This run uses the IHP SG13G2 PDK with a modified .lib file. The gates' delay, capacitance and power values were changed, so the results differ from those of the original IHP SG13G2. The other PDK files (.lef, .gds, wire RC) are unchanged.

<file path="config.mk">
export PLATFORM = ihp-sg13g2
export DESIGN_NAME = maze_job_sched_flat
export DESIGN_NICKNAME = d
export VERILOG_FILES = /design/src/rtl/maze_job_sched_if.sv /design/src/rtl/maze_job_sched.sv /design/src/flat_wrapper.sv
export SDC_FILE = /design/constraint.sdc
export NUM_CORES = 1
export LEC_CHECK = 0
export BUFFER_PORTS_ARGS = -buffer_cell sg13g2_buf_2
export CAP_MARGIN = 20
export CORE_MARGIN = 35
export CORE_UTILIZATION = 60
export CTS_BUF_LIST = sg13g2_buf_16
export DETAILED_ROUTE_END_ITERATION = 16
export GPL_TIMING_DRIVEN = 0
export LIB_FILES = /design/modified/sg13g2_stdcell_typ_1p20V_25C.lib
export PLACE_DENSITY = 0.83
export SETUP_SLACK_MARGIN = 0.15
export SYNTH_ARGS = -nofsm -noshare
export SYNTH_HDL_FRONTEND = slang
export SYNTH_SLANG_ARGS = --single-unit
</file>
<file path="constraint.sdc">
create_clock -name clk -period 3.2 [get_ports clk]
set_input_delay 0 -clock clk [delete_from_list [all_inputs] [get_ports clk]]
set_output_delay 0 -clock clk [all_outputs]
set_load 0.02 [all_outputs]
</file>
<file path="src/rtl/maze_job_sched_if.sv">
// Signal bundle between the MAZE job scheduler, its clients and the shared solver.
// The slave modport is the scheduler's view; master is the environment driving it.
interface maze_job_sched_if #(
  parameter int NUM_REQ = 2,
  parameter int ID_W    = 1
);
  logic [NUM_REQ-1:0] req;
  logic [NUM_REQ-1:0] gnt;
  logic [NUM_REQ-1:0] cl_in_valid;
  logic [NUM_REQ-1:0] cl_in;
  logic               sol_rst_n;
  logic               sol_in_valid;
  logic               sol_in;
  logic               sol_out_valid;
  logic [1:0]         sol_out;
  logic               rsp_valid;
  logic [1:0]         rsp_dir;
  logic [ID_W-1:0]    rsp_id;
  logic               rsp_last;
  logic               rsp_err;
  logic               busy;

  modport slave (
    input  req, cl_in_valid, cl_in, sol_out_valid, sol_out,
    output gnt, sol_rst_n, sol_in_valid, sol_in,
           rsp_valid, rsp_dir, rsp_id, rsp_last, rsp_err, busy
  );

  modport master (
    output req, cl_in_valid, cl_in, sol_out_valid, sol_out,
    input  gnt, sol_rst_n, sol_in_valid, sol_in,
           rsp_valid, rsp_dir, rsp_id, rsp_last, rsp_err, busy
  );
endinterface

</file>
<file path="src/rtl/maze_job_sched.sv">
// Round-robin front end sharing one MAZE solver between NUM_REQ clients, with
// gap / timeout / over-long-burst detection and a solver-local reset pulse.
//
// state   | meaning
// IDLE    | arbitrate over req, grant winner
// FEED    | forward granted client's maze stream to the solver
// WAIT    | wait for first solver beat, bounded by TIMEOUT
// DRAIN   | pass solver beats through a one-entry stage to rsp_*
// RECOVER | hold sol_rst_n low for RECOVER_CYCLES
module maze_job_sched #(
  parameter int NUM_REQ        = 2,
  parameter int ID_W           = 1,
  parameter int MAZE_CELLS     = 289,
  parameter int TIMEOUT        = 4096,
  parameter int MAX_BEATS      = 150,
  parameter int RECOVER_CYCLES = 2
) (
  input  logic            clk,
  input  logic            rst_n,
  maze_job_sched_if.slave bus
);
  localparam int CNT_MAX = (MAZE_CELLS > TIMEOUT) ? MAZE_CELLS : TIMEOUT;
  localparam int CNT_W   = $clog2(CNT_MAX + 1);
  localparam int BEAT_W  = $clog2(MAX_BEATS + 1);

  typedef enum logic [2:0] {IDLE, FEED, WAIT, DRAIN, RECOVER} state_e;

  state_e             state_q, state_d;
  logic [ID_W-1:0]    ptr_q, ptr_d, job_id_q, job_id_d;
  logic [CNT_W-1:0]   cnt_q, cnt_d;
  logic [BEAT_W-1:0]  beat_q, beat_d;
  logic [1:0]         hold_q, hold_d;
  logic [NUM_REQ-1:0] gnt_q, gnt_d;
  logic               sol_rst_n_q, sol_rst_n_d;
  logic               sol_in_valid_q, sol_in_valid_d;
  logic               sol_in_q, sol_in_d;
  logic               rsp_valid_q, rsp_valid_d;
  logic [1:0]         rsp_dir_q, rsp_dir_d;
  logic [ID_W-1:0]    rsp_id_q, rsp_id_d;
  logic               rsp_last_q, rsp_last_d;
  logic               rsp_err_q, rsp_err_d;
  logic               busy_q, busy_d;

  logic [2*NUM_REQ-1:0] req_rot_full;
  logic [NUM_REQ-1:0]   req_rot;
  logic                 win_found;
  int                   win_sum;
  logic [ID_W-1:0]      win_idx;
  logic                 cl_v, cl_b, abort;

  // Rotating the doubled request vector puts client ptr+1 at bit 0.
  always_comb begin
    req_rot_full = {bus.req, bus.req} >> (ptr_q + ID_W'(1));
    req_rot      = req_rot_full[NUM_REQ-1:0];
    win_found    = 1'b0;
    win_sum      = 0;
    for (int i = 0; i < NUM_REQ; i++) begin
      if (!win_found && req_rot[i]) begin
        win_found = 1'b1;
        win_sum   = int'(ptr_q) + 1 + i;
      end
    end
    win_idx = ID_W'(win_sum % NUM_REQ);
  end

  assign cl_v = bus.cl_in_valid[job_id_q];
  assign cl_b = bus.cl_in[job_id_q];

  always_comb begin
    state_d        = state_q;
    ptr_d          = ptr_q;
    job_id_d       = job_id_q;
    cnt_d          = cnt_q;
    beat_d         = beat_q;
    hold_d         = hold_q;
    gnt_d          = gnt_q;
    sol_rst_n_d    = 1'b1;
    sol_in_valid_d = 1'b0;
    sol_in_d       = 1'b0;
    rsp_valid_d    = 1'b0;
    rsp_dir_d      = 2'd0;
    rsp_id_d       = job_id_q;
    rsp_last_d     = 1'b0;
    rsp_err_d      = 1'b0;
    abort          = 1'b0;
    case (state_q)
      IDLE: begin
        gnt_d = '0;
        if (win_found) begin
          gnt_d    = NUM_REQ'(1) << win_idx;
          job_id_d = win_idx;
          cnt_d    = '0;
          state_d  = FEED;
        end
      end
      FEED: begin
        if (cl_v) begin
          sol_in_valid_d = 1'b1;
          sol_in_d       = cl_b;
          cnt_d          = cnt_q + CNT_W'(1);
          if (cnt_q == CNT_W'(MAZE_CELLS - 1)) begin
            gnt_d   = '0;
            cnt_d   = '0;
            state_d = WAIT;
          end
        end else if (cnt_q != '0) begin
          abort = 1'b1;
        end
      end
      WAIT: begin
        if (bus.sol_out_valid) begin
          hold_d  = bus.sol_out;
          beat_d  = BEAT_W'(1);
          state_d = DRAIN;
        end else if (cnt_q == CNT_W'(TIMEOUT - 1)) begin
          abort = 1'b1;
        end else begin
          cnt_d = cnt_q + CNT_W'(1);
        end
      end
      DRAIN: begin
        if (bus.sol_out_valid && beat_q == BEAT_W'(MAX_BEATS)) begin
          abort = 1'b1;
        end else begin
          // The held beat is last exactly when no successor is arriving now.
          rsp_valid_d = 1'b1;
          rsp_dir_d   = hold_q;
          rsp_last_d  = !bus.sol_out_valid;
          if (bus.sol_out_valid) begin
            hold_d = bus.sol_out;
            beat_d = beat_q + BEAT_W'(1);
          end else begin
            ptr_d   = job_id_q;
            state_d = IDLE;
          end
        end
      end
      RECOVER: begin
        sol_rst_n_d = 1'b0;
        if (cnt_q == CNT_W'(RECOVER_CYCLES - 1)) begin
          sol_rst_n_d = 1'b1;
          ptr_d       = job_id_q;
          state_d     = IDLE;
        end else begin
          cnt_d = cnt_q + CNT_W'(1);
        end
      end
      default: state_d = IDLE;
    endcase
    if (abort) begin
      gnt_d          = '0;
      sol_in_valid_d = 1'b0;
      rsp_valid_d    = 1'b1;
      rsp_dir_d      = 2'd0;
      rsp_last_d     = 1'b1;
      rsp_err_d      = 1'b1;
      sol_rst_n_d    = 1'b0;
      cnt_d          = '0;
      state_d        = RECOVER;
    end
    busy_d = (state_d != IDLE);
  end

  always_ff @(posedge clk or negedge rst_n) begin
    if (!rst_n) begin
      state_q        <= IDLE;
      ptr_q          <= ID_W'(NUM_REQ - 1);
      job_id_q       <= '0;
      cnt_q          <= '0;
      beat_q         <= '0;
      hold_q         <= 2'd0;
      gnt_q          <= '0;
      sol_rst_n_q    <= 1'b0;
      sol_in_valid_q <= 1'b0;
      sol_in_q       <= 1'b0;
      rsp_valid_q    <= 1'b0;
      rsp_dir_q      <= 2'd0;
      rsp_id_q       <= '0;
      rsp_last_q     <= 1'b0;
      rsp_err_q      <= 1'b0;
      busy_q         <= 1'b0;
    end else begin
      state_q        <= state_d;
      ptr_q          <= ptr_d;
      job_id_q       <= job_id_d;
      cnt_q          <= cnt_d;
      beat_q         <= beat_d;
      hold_q         <= hold_d;
      gnt_q          <= gnt_d;
      sol_rst_n_q    <= sol_rst_n_d;
      sol_in_valid_q <= sol_in_valid_d;
      sol_in_q       <= sol_in_d;
      rsp_valid_q    <= rsp_valid_d;
      rsp_dir_q      <= rsp_dir_d;
      rsp_id_q       <= rsp_id_d;
      rsp_last_q     <= rsp_last_d;
      rsp_err_q      <= rsp_err_d;
      busy_q         <= busy_d;
    end
  end

  assign bus.gnt          = gnt_q;
  assign bus.sol_rst_n    = sol_rst_n_q;
  assign bus.sol_in_valid = sol_in_valid_q;
  assign bus.sol_in       = sol_in_q;
  assign bus.rsp_valid    = rsp_valid_q;
  assign bus.rsp_dir      = rsp_dir_q;
  assign bus.rsp_id       = rsp_id_q;
  assign bus.rsp_last     = rsp_last_q;
  assign bus.rsp_err      = rsp_err_q;
  assign bus.busy         = busy_q;
endmodule

</file>
<file path="src/flat_wrapper.sv">
// flat-port wrapper written by rule: the top's interface ports become plain ports
module maze_job_sched_flat 
#(
  parameter int NUM_REQ        = 2,
  parameter int ID_W           = 1,
  parameter int MAZE_CELLS     = 289,
  parameter int TIMEOUT        = 4096,
  parameter int MAX_BEATS      = 150,
  parameter int RECOVER_CYCLES = 2
)
  (clk, rst_n, bus_req, bus_cl_in_valid, bus_cl_in, bus_sol_out_valid, bus_sol_out, bus_gnt, bus_sol_rst_n, bus_sol_in_valid, bus_sol_in, bus_rsp_valid, bus_rsp_dir, bus_rsp_id, bus_rsp_last, bus_rsp_err, bus_busy);
  maze_job_sched_if #(.NUM_REQ(NUM_REQ), .ID_W(ID_W)) bus_i ();
  input  logic clk;
  input  logic rst_n;
  input wire logic [$bits(bus_i.req)-1:0] bus_req;
  input wire logic [$bits(bus_i.cl_in_valid)-1:0] bus_cl_in_valid;
  input wire logic [$bits(bus_i.cl_in)-1:0] bus_cl_in;
  input wire logic [$bits(bus_i.sol_out_valid)-1:0] bus_sol_out_valid;
  input wire logic [$bits(bus_i.sol_out)-1:0] bus_sol_out;
  output wire logic [$bits(bus_i.gnt)-1:0] bus_gnt;
  output wire logic [$bits(bus_i.sol_rst_n)-1:0] bus_sol_rst_n;
  output wire logic [$bits(bus_i.sol_in_valid)-1:0] bus_sol_in_valid;
  output wire logic [$bits(bus_i.sol_in)-1:0] bus_sol_in;
  output wire logic [$bits(bus_i.rsp_valid)-1:0] bus_rsp_valid;
  output wire logic [$bits(bus_i.rsp_dir)-1:0] bus_rsp_dir;
  output wire logic [$bits(bus_i.rsp_id)-1:0] bus_rsp_id;
  output wire logic [$bits(bus_i.rsp_last)-1:0] bus_rsp_last;
  output wire logic [$bits(bus_i.rsp_err)-1:0] bus_rsp_err;
  output wire logic [$bits(bus_i.busy)-1:0] bus_busy;
  assign bus_i.req = bus_req;
  assign bus_i.cl_in_valid = bus_cl_in_valid;
  assign bus_i.cl_in = bus_cl_in;
  assign bus_i.sol_out_valid = bus_sol_out_valid;
  assign bus_i.sol_out = bus_sol_out;
  assign bus_gnt = bus_i.gnt;
  assign bus_sol_rst_n = bus_i.sol_rst_n;
  assign bus_sol_in_valid = bus_i.sol_in_valid;
  assign bus_sol_in = bus_i.sol_in;
  assign bus_rsp_valid = bus_i.rsp_valid;
  assign bus_rsp_dir = bus_i.rsp_dir;
  assign bus_rsp_id = bus_i.rsp_id;
  assign bus_rsp_last = bus_i.rsp_last;
  assign bus_rsp_err = bus_i.rsp_err;
  assign bus_busy = bus_i.busy;
  maze_job_sched #(.NUM_REQ(NUM_REQ), .ID_W(ID_W), .MAZE_CELLS(MAZE_CELLS), .TIMEOUT(TIMEOUT), .MAX_BEATS(MAX_BEATS), .RECOVER_CYCLES(RECOVER_CYCLES)) u_core (.clk(clk), .rst_n(rst_n), .bus(bus_i));
endmodule
</file>
<file path="ihp-sg13g2_excerpts/config.mk">
# From ihp-sg13g2/config.mk (excerpt)
# The design's config.mk overrides what is set with ?=.
export DONT_USE_CELLS += \
sg13g2_lgcp_1 \
sg13g2_sighold \
sg13g2_slgcp_1 \
sg13g2_dfrbp_2
export IO_PLACER_V ?= Metal2
export IO_PLACER_H ?= Metal3
export CORE_MARGIN ?= 17.5
export PLACE_DENSITY ?= 0.65
export MIN_ROUTING_LAYER    ?= Metal2
export MAX_ROUTING_LAYER    ?= Metal5
</file>
<file path="ihp-sg13g2_excerpts/tech.lef">
# From ihp-sg13g2/lef/sg13g2_tech.lef (excerpt)
LAYER Metal1
  TYPE ROUTING ;
  DIRECTION HORIZONTAL ;
  PITCH 0.42 ;
  WIDTH 0.16 ;
END Metal1
LAYER Metal2
  TYPE ROUTING ;
  DIRECTION VERTICAL ;
  PITCH 0.48 ;
  WIDTH 0.20 ;
END Metal2
LAYER Metal3
  TYPE ROUTING ;
  DIRECTION HORIZONTAL ;
  PITCH 0.42 ;
  WIDTH 0.20 ;
END Metal3
LAYER Metal4
  TYPE ROUTING ;
  DIRECTION VERTICAL ;
  PITCH 0.48 ;
  WIDTH 0.20 ;
END Metal4
LAYER Metal5
  TYPE ROUTING ;
  DIRECTION HORIZONTAL ;
  PITCH 0.42 ;
  WIDTH 0.20 ;
END Metal5
# From ihp-sg13g2/lef/sg13g2_stdcell.lef (excerpt)
SITE CoreSite
  CLASS CORE ;
  SIZE 0.48 BY 3.78 ;
END CoreSite
</file>
<file path="ihp-sg13g2_excerpts/setRC.tcl">
# From ihp-sg13g2/setRC.tcl (excerpt)
# Resistance in kohm and capacitance in pF, per um of wire. Final timing uses extracted values instead.
set_layer_rc -layer Metal2 -resistance 2.53519E-03 -capacitance 1.69121E-04
set_layer_rc -layer Metal3 -resistance 1.54329E-03 -capacitance 1.82832E-04
set_layer_rc -layer Metal4 -resistance 6.31424E-04 -capacitance 1.66454E-04
set_layer_rc -layer Metal5 -resistance 6.84051E-04 -capacitance 8.57431E-05
set_wire_rc -signal -resistance 2.07259E-03 -capacitance 1.73072E-04
set_wire_rc -clock -resistance 2.48603E-03 -capacitance 1.44812E-04
</file>
<file path="ihp-sg13g2_excerpts/modified/cells.lib">
/* modified .lib: these are not the original PDK's values */
/* Excerpt of the modified library that the flow read. It holds, for a selection of cell families,
   the type with the most instances after synthesis. Some cells of the worst setup path after
   synthesis are included. Some of that path's arcs have their delay table, with only the index
   points near the path's slews and loads. Of an arc's conditions, only those that set its delay on
   the path are kept. Further tables are examples, with their first few index points only. Other
   cells, attributes and tables are omitted. */
/* /design/modified/sg13g2_stdcell_typ_1p20V_25C.lib (modified) */
library (sg13g2_stdcell_typ_1p20V_25C) {
  delay_model : table_lookup;
  capacitive_load_unit (1,pf);
  leakage_power_unit : "1pW";
  time_unit : "1ns";
  voltage_unit : "1V";
  nom_voltage : 1.2;
  power_lut_template (POWER_7x7ds1) {
    variable_1 : input_transition_time;
    variable_2 : total_output_net_capacitance;
  }
  lu_table_template (TIMING_DELAY_7x7ds1) {
    variable_1 : input_net_transition;
    variable_2 : total_output_net_capacitance;
  }
  power_lut_template (passive_POWER_7x1ds1) {
    variable_1 : input_transition_time;
  }
  cell (sg13g2_a21oi_1) {
    area : 9.072;
    cell_leakage_power : 77.8444;
    pin (Y) {
      direction : "output";
      function : "!((A1*A2)+B1)";
      max_capacitance : 0.3;
    }
    pin (A1) {
      direction : "input";
      capacitance : 0.00313448;
      rise_capacitance : 0.00310536;
      fall_capacitance : 0.0031636;
    }
    pin (A2) {
      direction : "input";
      capacitance : 0.00317147;
      rise_capacitance : 0.00321965;
      fall_capacitance : 0.00312329;
    }
    pin (B1) {
      direction : "input";
      capacitance : 0.00299342;
      rise_capacitance : 0.00306675;
      fall_capacitance : 0.0029201;
    }
  }
  cell (sg13g2_a221oi_1) {
    area : 14.5152;
    pin (Y) {
      direction : "output";
      function : "!((A1*A2)+(B1*B2)+C1)";
      max_capacitance : 0.3;
      timing () {
        related_pin : "A2";
        timing_sense : negative_unate;
        timing_type : combinational;
        when : "(A1 * B1 * !B2 * !C1)";
        cell_rise (TIMING_DELAY_7x7ds1) {
          index_1 ("0.0186, 0.0966, 0.174, 0.3294");
          index_2 ("0.001, 0.0234");
          values ( \
            "0.143531, 0.385118", \
            "0.180154, 0.423262", \
            "0.205034, 0.451599", \
            "0.242275, 0.502802" \
          );
        }
      }
    }
    pin (A1) {
      direction : "input";
      capacitance : 0.00308521;
      rise_capacitance : 0.0030589;
      fall_capacitance : 0.00311152;
    }
    pin (A2) {
      direction : "input";
      capacitance : 0.00312257;
      rise_capacitance : 0.00317279;
      fall_capacitance : 0.00307236;
    }
    pin (B1) {
      direction : "input";
      capacitance : 0.00304151;
      rise_capacitance : 0.00303286;
      fall_capacitance : 0.00305016;
    }
    pin (B2) {
      direction : "input";
      capacitance : 0.00314141;
      rise_capacitance : 0.00320866;
      fall_capacitance : 0.00307418;
    }
    pin (C1) {
      direction : "input";
      capacitance : 0.00297014;
      rise_capacitance : 0.0030507;
      fall_capacitance : 0.00288957;
    }
  }
  cell (sg13g2_and2_1) {
    area : 9.072;
    cell_leakage_power : 74.3094;
    pin (X) {
      direction : "output";
      function : "(A*B)";
      max_capacitance : 0.3;
      timing () {
        related_pin : "A";
        timing_sense : positive_unate;
        timing_type : combinational;
        cell_rise (TIMING_DELAY_7x7ds1) {
          index_1 ("0.0186, 0.0966, 0.174");
          index_2 ("0.001, 0.0234");
          values ( \
            "0.0762421, 0.155344", \
            "0.11326, 0.193482", \
            "0.137553, 0.218724" \
          );
        }
      }
    }
    pin (A) {
      direction : "input";
      capacitance : 0.00335618;
      rise_capacitance : 0.00335857;
      fall_capacitance : 0.00335378;
    }
    pin (B) {
      direction : "input";
      capacitance : 0.00334768;
      rise_capacitance : 0.00341814;
      fall_capacitance : 0.00327722;
    }
  }
  cell (sg13g2_buf_1) {
    area : 7.2576;
    cell_leakage_power : 73.9124;
    pin (X) {
      direction : "output";
      function : "A";
      max_capacitance : 0.3;
    }
    pin (A) {
      direction : "input";
      capacitance : 0.00219549;
      rise_capacitance : 0.00222395;
      fall_capacitance : 0.00216703;
    }
  }
  cell (sg13g2_buf_16) {
    area : 45.36;
    pin (X) {
      direction : "output";
      function : "A";
      max_capacitance : 4.8;
      timing () {
        related_pin : "A";
        timing_sense : positive_unate;
        timing_type : combinational;
        cell_rise (TIMING_DELAY_7x7ds1) {
          index_1 ("0.0186, 0.0966, 0.174");
          index_2 ("0.001, 0.3744");
          values ( \
            "0.0789171, 0.183218", \
            "0.13199, 0.237974", \
            "0.166417, 0.275243" \
          );
        }
      }
    }
    pin (A) {
      direction : "input";
      capacitance : 0.0165384;
      rise_capacitance : 0.0168157;
      fall_capacitance : 0.0162611;
    }
  }
  cell (sg13g2_dfrbpq_1) {
    area : 48.9888;
    cell_leakage_power : 183.786;
    pin (Q) {
      direction : "output";
      function : "IQ";
      max_capacitance : 0.3;
      timing () {
        related_pin : "CLK";
        timing_sense : non_unate;
        timing_type : rising_edge;
        cell_rise (TIMING_DELAY_7x7ds1) {
          index_1 ("0.0186, 0.0966");
          index_2 ("0.001, 0.0234");
          values ( \
            "0.236031, 0.33455", \
            "0.292763, 0.39215" \
          );
        }
      }
    }
    pin (CLK) {
      direction : "input";
      capacitance : 0.00321283;
      rise_capacitance : 0.00344445;
      fall_capacitance : 0.00294261;
      internal_power () {
        rise_power (passive_POWER_7x1ds1) {
          index_1 ("0.0186, 0.0966, 0.174");
          values ( \
            "0.0115991, 0.0111935, 0.0112212" \
          );
        }
      }
    }
    pin (D) {
      direction : "input";
      capacitance : 0.00164676;
      rise_capacitance : 0.00163505;
      fall_capacitance : 0.00165848;
    }
    pin (RESET_B) {
      direction : "input";
      capacitance : 0.00590053;
      rise_capacitance : 0.00591204;
      fall_capacitance : 0.00589092;
    }
    ff (IQ,IQN) {
      clear : "RESET_B'";
      clocked_on : "CLK";
      next_state : "D";
    }
  }
  cell (sg13g2_inv_1) {
    area : 5.4432;
    cell_leakage_power : 42.2121;
    pin (Y) {
      direction : "output";
      function : "!(A)";
      max_capacitance : 0.3;
      timing () {
        related_pin : "A";
        timing_sense : negative_unate;
        timing_type : combinational;
        cell_rise (TIMING_DELAY_7x7ds1) {
          index_1 ("0.0186, 0.0966");
          index_2 ("0.001, 0.0234");
          values ( \
            "0.0366052, 0.151116", \
            "0.0709035, 0.226735" \
          );
        }
      }
    }
    pin (A) {
      direction : "input";
      capacitance : 0.00361299;
      rise_capacitance : 0.00367819;
      fall_capacitance : 0.00354779;
    }
  }
  cell (sg13g2_mux2_1) {
    area : 18.144;
    cell_leakage_power : 135.486;
    pin (X) {
      direction : "output";
      function : "(!S*A0)+(S*A1)";
      max_capacitance : 0.3;
      timing () {
        related_pin : "A0";
        timing_sense : positive_unate;
        timing_type : combinational;
        cell_rise (TIMING_DELAY_7x7ds1) {
          index_1 ("0.0186, 0.0966, 0.174");
          index_2 ("0.001, 0.0234, 0.039");
          values ( \
            "0.0839835, 0.159055, 0.206242", \
            "0.121735, 0.19716, 0.24445", \
            "0.147425, 0.2238, 0.271242" \
          );
        }
      }
    }
    pin (A0) {
      direction : "input";
      capacitance : 0.00383716;
      rise_capacitance : 0.00389575;
      fall_capacitance : 0.00377855;
    }
    pin (A1) {
      direction : "input";
      capacitance : 0.00398076;
      rise_capacitance : 0.00403912;
      fall_capacitance : 0.0039224;
    }
    pin (S) {
      direction : "input";
      capacitance : 0.00696943;
      rise_capacitance : 0.00703329;
      fall_capacitance : 0.00690556;
    }
  }
  cell (sg13g2_nand2_1) {
    area : 7.2576;
    cell_leakage_power : 37.373;
    pin (Y) {
      direction : "output";
      function : "!(A*B)";
      max_capacitance : 0.3;
    }
    pin (A) {
      direction : "input";
      capacitance : 0.00360741;
      rise_capacitance : 0.00365955;
      fall_capacitance : 0.00355528;
    }
    pin (B) {
      direction : "input";
      capacitance : 0.00372265;
      rise_capacitance : 0.00387004;
      fall_capacitance : 0.00357525;
    }
  }
  cell (sg13g2_nand4_1) {
    area : 10.8864;
    pin (Y) {
      direction : "output";
      function : "!(A*B*C*D)";
      max_capacitance : 0.3;
      timing () {
        related_pin : "C";
        timing_sense : negative_unate;
        timing_type : combinational;
        cell_fall (TIMING_DELAY_7x7ds1) {
          index_1 ("0.0186, 0.0966");
          index_2 ("0.001, 0.0234, 0.039");
          values ( \
            "0.151252, 0.491088, 0.725076", \
            "0.200244, 0.548365, 0.78315" \
          );
        }
      }
    }
    pin (A) {
      direction : "input";
      capacitance : 0.00358879;
      rise_capacitance : 0.00362809;
      fall_capacitance : 0.00354947;
    }
    pin (B) {
      direction : "input";
      capacitance : 0.00376292;
      rise_capacitance : 0.00388373;
      fall_capacitance : 0.00364211;
    }
    pin (C) {
      direction : "input";
      capacitance : 0.00378634;
      rise_capacitance : 0.00392303;
      fall_capacitance : 0.00364965;
    }
    pin (D) {
      direction : "input";
      capacitance : 0.00374917;
      rise_capacitance : 0.00390159;
      fall_capacitance : 0.00359677;
    }
  }
  cell (sg13g2_nor2_1) {
    area : 7.2576;
    cell_leakage_power : 59.7049;
    pin (Y) {
      direction : "output";
      function : "!(A+B)";
      max_capacitance : 0.3;
      internal_power () {
        related_pin : "B";
        rise_power (POWER_7x7ds1) {
          index_1 ("0.0186, 0.0966, 0.174");
          index_2 ("0.001, 0.0234, 0.039");
          values ( \
            "0.00266232, 0.00316028, 0.00316326", \
            "0.00256289, 0.00285839, 0.00290072", \
            "0.00274655, 0.00283202, 0.00285472" \
          );
        }
      }
    }
    pin (A) {
      direction : "input";
      capacitance : 0.00428736;
      rise_capacitance : 0.00424717;
      fall_capacitance : 0.00432754;
    }
    pin (B) {
      direction : "input";
      capacitance : 0.00411587;
      rise_capacitance : 0.00421981;
      fall_capacitance : 0.00401193;
    }
  }
  cell (sg13g2_nor2_2) {
    area : 10.8864;
    pin (Y) {
      direction : "output";
      function : "!(A+B)";
      max_capacitance : 0.3;
      timing () {
        related_pin : "B";
        timing_sense : negative_unate;
        timing_type : combinational;
        cell_rise (TIMING_DELAY_7x7ds1) {
          index_1 ("0.0186, 0.0966, 0.174, 0.3294");
          index_2 ("0.001, 0.0234, 0.039");
          values ( \
            "0.0385155, 0.123153, 0.179769", \
            "0.0639653, 0.16522, 0.223107", \
            "0.077061, 0.2004, 0.263407", \
            "0.0952226, 0.254196, 0.330692" \
          );
        }
      }
    }
    pin (A) {
      direction : "input";
      capacitance : 0.00818268;
      rise_capacitance : 0.00811822;
      fall_capacitance : 0.00824715;
    }
    pin (B) {
      direction : "input";
      capacitance : 0.00790209;
      rise_capacitance : 0.00810908;
      fall_capacitance : 0.00769509;
    }
  }
  cell (sg13g2_o21ai_1) {
    area : 9.072;
    cell_leakage_power : 59.5208;
    pin (Y) {
      direction : "output";
      function : "!((A1+A2)*B1)";
      max_capacitance : 0.3;
      timing () {
        related_pin : "A1";
        timing_sense : negative_unate;
        timing_type : combinational;
        cell_rise (TIMING_DELAY_7x7ds1) {
          index_1 ("0.0186, 0.0966");
          index_2 ("0.001, 0.0234");
          values ( \
            "0.070852, 0.237045", \
            "0.101069, 0.271394" \
          );
        }
      }
      internal_power () {
        related_pin : "B1";
        rise_power (POWER_7x7ds1) {
          index_1 ("0.0186, 0.0966, 0.174");
          index_2 ("0.001, 0.0234, 0.039");
          values ( \
            "0.00246838, 0.00321691, 0.0032058", \
            "0.00224484, 0.0028729, 0.0029297", \
            "0.00246096, 0.00266206, 0.0028608" \
          );
        }
      }
    }
    pin (A1) {
      direction : "input";
      capacitance : 0.00330412;
      rise_capacitance : 0.0033949;
      fall_capacitance : 0.00321334;
    }
    pin (A2) {
      direction : "input";
      capacitance : 0.00327379;
      rise_capacitance : 0.00345699;
      fall_capacitance : 0.00309059;
    }
    pin (B1) {
      direction : "input";
      capacitance : 0.00314544;
      rise_capacitance : 0.00323363;
      fall_capacitance : 0.00305725;
    }
  }
  cell (sg13g2_or2_1) {
    area : 9.072;
    cell_leakage_power : 58.5964;
    pin (X) {
      direction : "output";
      function : "(A+B)";
      max_capacitance : 0.3;
      timing () {
        related_pin : "A";
        timing_sense : positive_unate;
        timing_type : combinational;
        cell_fall (TIMING_DELAY_7x7ds1) {
          index_1 ("0.3294, 0.6408, 1.263");
          index_2 ("0.001, 0.0234");
          values ( \
            "0.317096, 0.446945", \
            "0.392485, 0.535457", \
            "0.491482, 0.65692" \
          );
        }
      }
    }
    pin (A) {
      direction : "input";
      capacitance : 0.00325875;
      rise_capacitance : 0.00324628;
      fall_capacitance : 0.00327121;
    }
    pin (B) {
      direction : "input";
      capacitance : 0.0030322;
      rise_capacitance : 0.00310063;
      fall_capacitance : 0.00296376;
    }
  }
  cell (sg13g2_xor2_1) {
    area : 14.5152;
    cell_leakage_power : 75.775;
    pin (X) {
      direction : "output";
      function : "(A^B)";
      max_capacitance : 0.3;
      timing () {
        related_pin : "A";
        timing_sense : non_unate;
        timing_type : combinational;
        cell_rise (TIMING_DELAY_7x7ds1) {
          index_1 ("0.0186, 0.0966, 0.174");
          index_2 ("0.001, 0.0234");
          values ( \
            "0.073995, 0.24024", \
            "0.110048, 0.281946", \
            "0.132111, 0.317054" \
          );
        }
      }
    }
    pin (A) {
      direction : "input";
      capacitance : 0.00614744;
      rise_capacitance : 0.00622061;
      fall_capacitance : 0.00607426;
    }
    pin (B) {
      direction : "input";
      capacitance : 0.0054951;
      rise_capacitance : 0.00558194;
      fall_capacitance : 0.00540826;
    }
  }
}
</file>
The following results are with the modified .lib, not the original.
Use of the excerpt's cells after synthesis --
Instances and area:
- dfrbpq_1 | count 40, area 1959.6 um2
- o21ai_1 | count 28, area 254.0 um2
- nor2_1 | count 27, area 196.0 um2
- nand2_1 | count 24, area 174.2 um2
- a21oi_1 | count 19, area 172.4 um2
- inv_1 | count 15, area 81.6 um2
- and2_1 | count 10, area 90.7 um2
- nand4_1 | count 8, area 87.1 um2
- buf_1 | count 7, area 50.8 um2
- xor2_1 | count 5, area 72.6 um2
- mux2_1 | count 4, area 72.6 um2
- or2_1 | count 4, area 36.3 um2
- buf_16 | count 1, area 45.4 um2
- a221oi_1 | count 1, area 14.5 um2
- nor2_2 | count 1, area 10.9 um2
- other types (21) | count 75, area 879.5 um2
- total | count 269, area 4198.0 um2

Worst setup path after synthesis, arc by arc --
Ideal clock, no wire load.
Start of the path: path kind register to register, launch clock arrival 0.0000 ns
Arc by arc:
- dfrbpq_1 | pins CLK -> Q, edges rise -> rise, input transition 0.0000 ns, load 0.0168 pF, cell delay 0.2919 ns
- buf_16 | pins A -> X, edges rise -> rise, input transition 0.1176 ns, load 0.0298 pF, cell delay 0.1496 ns
- nand4_1 | pins C -> Y, edges rise -> fall, input transition 0.0368 ns, load 0.0201 pF, cell delay 0.4539 ns
- or2_1 | pins A -> X, edges fall -> fall, input transition 0.4834 ns, load 0.0231 pF, cell delay 0.4890 ns
- nor2_2 | pins B -> Y, edges fall -> rise, input transition 0.1726 ns, load 0.0176 pF, cell delay 0.1682 ns
- nand3_1 | pins B -> Y, edges rise -> fall, input transition 0.1416 ns, load 0.0031 pF, cell delay 0.1974 ns
- a221oi_1 | pins A2 -> Y, edges fall -> rise, input transition 0.1484 ns, load 0.0016 pF, cell delay 0.2038 ns
At the end point: arrival 1.9538 ns, required time 2.9784 ns, path slack 1.0246 ns

The following results are with the modified .lib, not the original.
==> summary.md <==
| Metric | Value |
|---|---|
| Status | `finished clean` |
| Via count | `2140` |
| # diodes | `0` |
| Core area | `6630 um^2` |
| Overall die height | `154 um` |
| Cell Pwr Density | `407 nW/um^2` |
| GRT overflow | `0` |
| Worst Path Arrival | `2.95 ns` |
| Metal4 WL | `261 um` |
| Tcrit/Tclk final | `91.2%` |
| Top FF cell, synth | `dfrbpq_1` |
| # nets final | `340` |
| CTS tree | `done` |
| Sequential share of the synthesized area | `46.7%` |
| Largest cells by area after synthesis | `dfrbpq_1 47%, o21ai_1 6.1%, nor2_1 4.7%` |
| Critical path fanouts, max | `8` |
| Setup violators final | `0` |
| N_taps | `0` |
| Routed Antenna Nets | `0` |
| Layout cell share with drive strength beyond 1 | `15.0%` |
| Max_cap viols | `0` |
| Top sig layer | `Metal4` |
| Initial Util | `63.3%` |
| Unrepaired setup endpoints after global routing | `no` |
| Buffers on Ports | `22` |
| Worst hold path type | `in2reg` |
| Overall routed net length | `8180 um` |
| Post-synth top cells | `40 x dfrbpq_1, 28 x o21ai_1, 27 x nor2_1` |
| Routed WL per cell | `25.0 um` |
| DRT Metal2 WL | `4020 um` |
| Crit start category | `flip-flop` |
| Slew margin rel. | `83.4%` |
| Number of iterations in the first detailed-routing pass | `4` |
| Count leader, synth | `dfrbpq_1` |
| YS warnings | `1` |
| DRT iter0 DRCs | `216` |
| CP Cell Sequence | `buf_8, buf_1, nand4_1, buf_2, nor4_2, a22oi_1, and2_1, inv_4, buf_8, buf_1, nor2_1` |
| Worst-Skew Late Latency | `0.24 ns` |
| Vias per std cell | `6.54` |
| Synth Register Bits | `40` |
| Post-Syn Area | `4200 um^2` |
| Hold Fails Final Rpt | `0` |
| Synth top area share | `46.7%` |
| Max-slew violation count | `0` |
| TritonCTS Buffers | `9` |
| Detail Placement HPWL | `6200 um` |
| Die width | `154 um` |
| CTS HTree Levels | `3` |
| Final TNS setup | `0 ns` |
| Final Total Pwr | `2040 uW` |
| Worst setup EP type | `flip-flop` |
| Period minus WS final | `2.92 ns` |
| CP Class | `reg2reg` |
| Site row count | `21` |
| DRC | `0` |
| Global-route wire length before repair | `13000 um` |
| Vias in the first global route | `2096` |
| Slew @ Worst Pin | `0.417 ns` |
| Crit. path cell count | `11` |
| Metal3 routed WL | `3900 um` |
| Leakage power | `0.0878 uW` |
| Post-synth top area cell | `dfrbpq_1` |
| CP delay by family, top | `buffers and inverters` |
| Longest Clk Path Bufs | `2` |
| Max-fanout violation count | `0` |
| Hold-critical path depth | `3` |
| Peak VDD IR | `5.63 mV` |
| Reg clk slew, reported paths | `0.03 ns` |
| Synthesized Nets | `280` |
| Area grow syn2layout | `19.7%` |
| Req. time, crit path | `3.24 ns` |
| Reg2reg path depth | `11` |
| Mapped Cells | `269` |
| Die Area | `23600 um^2` |
| # IOs | `23` |
| Global placer's final weighted congestion | `0.486` |
| Crit-path max cell delay | `0.33 ns` |
| Root buf cell | `buf_16` |
| Clock skew | `0.00419 ns` |
| Max frequency | `343 MHz` |
| Antenna violations before repair | `0` |
| Average size of a mapped cell | `15.6 um^2` |
| CP Buf/Inv Count | `6` |
| Largest net degree at the start of global routing | `9` |
| Clk sinks | `40` |
| Slowest cell on the critical path | `nor4_2` |
| Synth cell types | `36` |
| GRT Total Usage | `4.70%` |
area by class of cell:
class                           instances  area [um^2]
Buffer                                 13          200
Clock buffer                            9          408
Fill cell                             297         1610
Inverter                               16         92.5
Multi-Input combinational cell        200         1950
Sequential cell                        40         1960
Timing Repair Buffer                   49          417
worst register-to-register path, stage by stage, from the launching register on:
cell,delay [ns]
dfrbpq_1,0.28
buf_8,0.12
buf_1,0.22
nand4_1,0.32
buf_2,0.22
nor4_2,0.33
a22oi_1,0.23
and2_1,0.26
inv_4,0.16
buf_8,0.16
buf_1,0.29
nor2_1,0.13
flip-flops by register name, summed over array words and instances (netlist names):
signal                   flops
u_core.cnt_q                13
u_core.bus.sol_in            1
u_core.bus.sol_rst_n         1
u_core.bus.rsp_valid         1
u_core.beat_q                8
u_core.bus.rsp_dir           2
u_core.bus.rsp_err           1
u_core.bus.rsp_id            1
u_core.bus.rsp_last          1
u_core.state_q               3
u_core.job_id_q              1
u_core.hold_q                2
u_core.ptr_q                 1
u_core.bus.gnt               2
u_core.bus.busy              1
u_core.bus.sol_in_valid      1
placed cells by master, fill, tap and decap left out, drive strengths merged, types with 4 or more instances in the layout:
master / netlist / final
nand2b: 6 / 6
o21ai: 28 / 28
nand4: 8 / 8
buf: 13 / 69
xor2: 5 / 5
mux2: 4 / 4
a21o: 4 / 4
a21oi: 21 / 21
or2: 4 / 4
inv: 16 / 16
nor2: 28 / 28
a22oi: 13 / 13
nand2: 25 / 25
nor2b: 5 / 5
nor4: 5 / 5
nand3: 11 / 11
dfrbpq: 40 / 40
and2: 10 / 10
nor3: 12 / 12
per-layer routing:
metal | vias to the layer above | track usage (%)
Metal1 | 1094 | -
Metal2 | 977 | 11.0
Metal3 | 69 | 8.07
Metal4 | 0 | 0
Metal5 | - | 0
logic make-up after synthesis:
family          synth area share [%]
flops                           46.7
simple gates                    27.1
buf+inv                         6.96
compound gates                  15.8
mux                             1.73
xor+xnor                        1.73
report_power, final:
group | switching, uW | internal (uW)
registers | 34.3 | 839
clock network | 164 | 390
logic | 372 | 245
total | 570 | 1470
path summary, 6_finish.rpt:
check / startpoint / to / slack [ns]
setup / recovery: u_core.cnt_q[1] / u_core.state_q[1] / 0.28
hold / removal: bus_cl_in[0] / u_core.bus.sol_in / 0.05
setup reg to reg: u_core.cnt_q[1] / u_core.state_q[1] / 0.28
hold reg to reg: u_core.hold_q[1] / u_core.bus.rsp_dir[1] / 0.42
max in group asynchronous: rst_n / u_core.cnt_q[0] / 2.23
min in group asynchronous: rst_n / u_core.cnt_q[4] / 0.06
timing repair:
item / in CTS / in global routing
hold buffers: 0 / 2
setup buffers: 2 / 5
resized for setup: 0 / 0
pin swaps: 1 / 2
endpoints found under the setup margin: 8 / 8
hold endpoints to repair: 0 / 2
through the flow:
stage / cell area, um^2 / hold WS (ns) / setup WS [ns] / std cells / util [%]
2_1_floorplan: 4200 / 0.146 / 1.02 / 269 / -
3_3_place_gp: 4400 / 0.260 / 0.657 / 291 / 66.3
3_5_place_dp: 4530 / 0.272 / 0.121 / 309 / 68.3
4_1_cts: 4950 / 0.00968 / 0.186 / 320 / 74.7
5_1_grt: 5020 / 0.0349 / 0.176 / 327 / 75.8
6_report: 5020 / 0.0470 / 0.283 / 327 / 75.8
(Power assumes the default switching activity.)
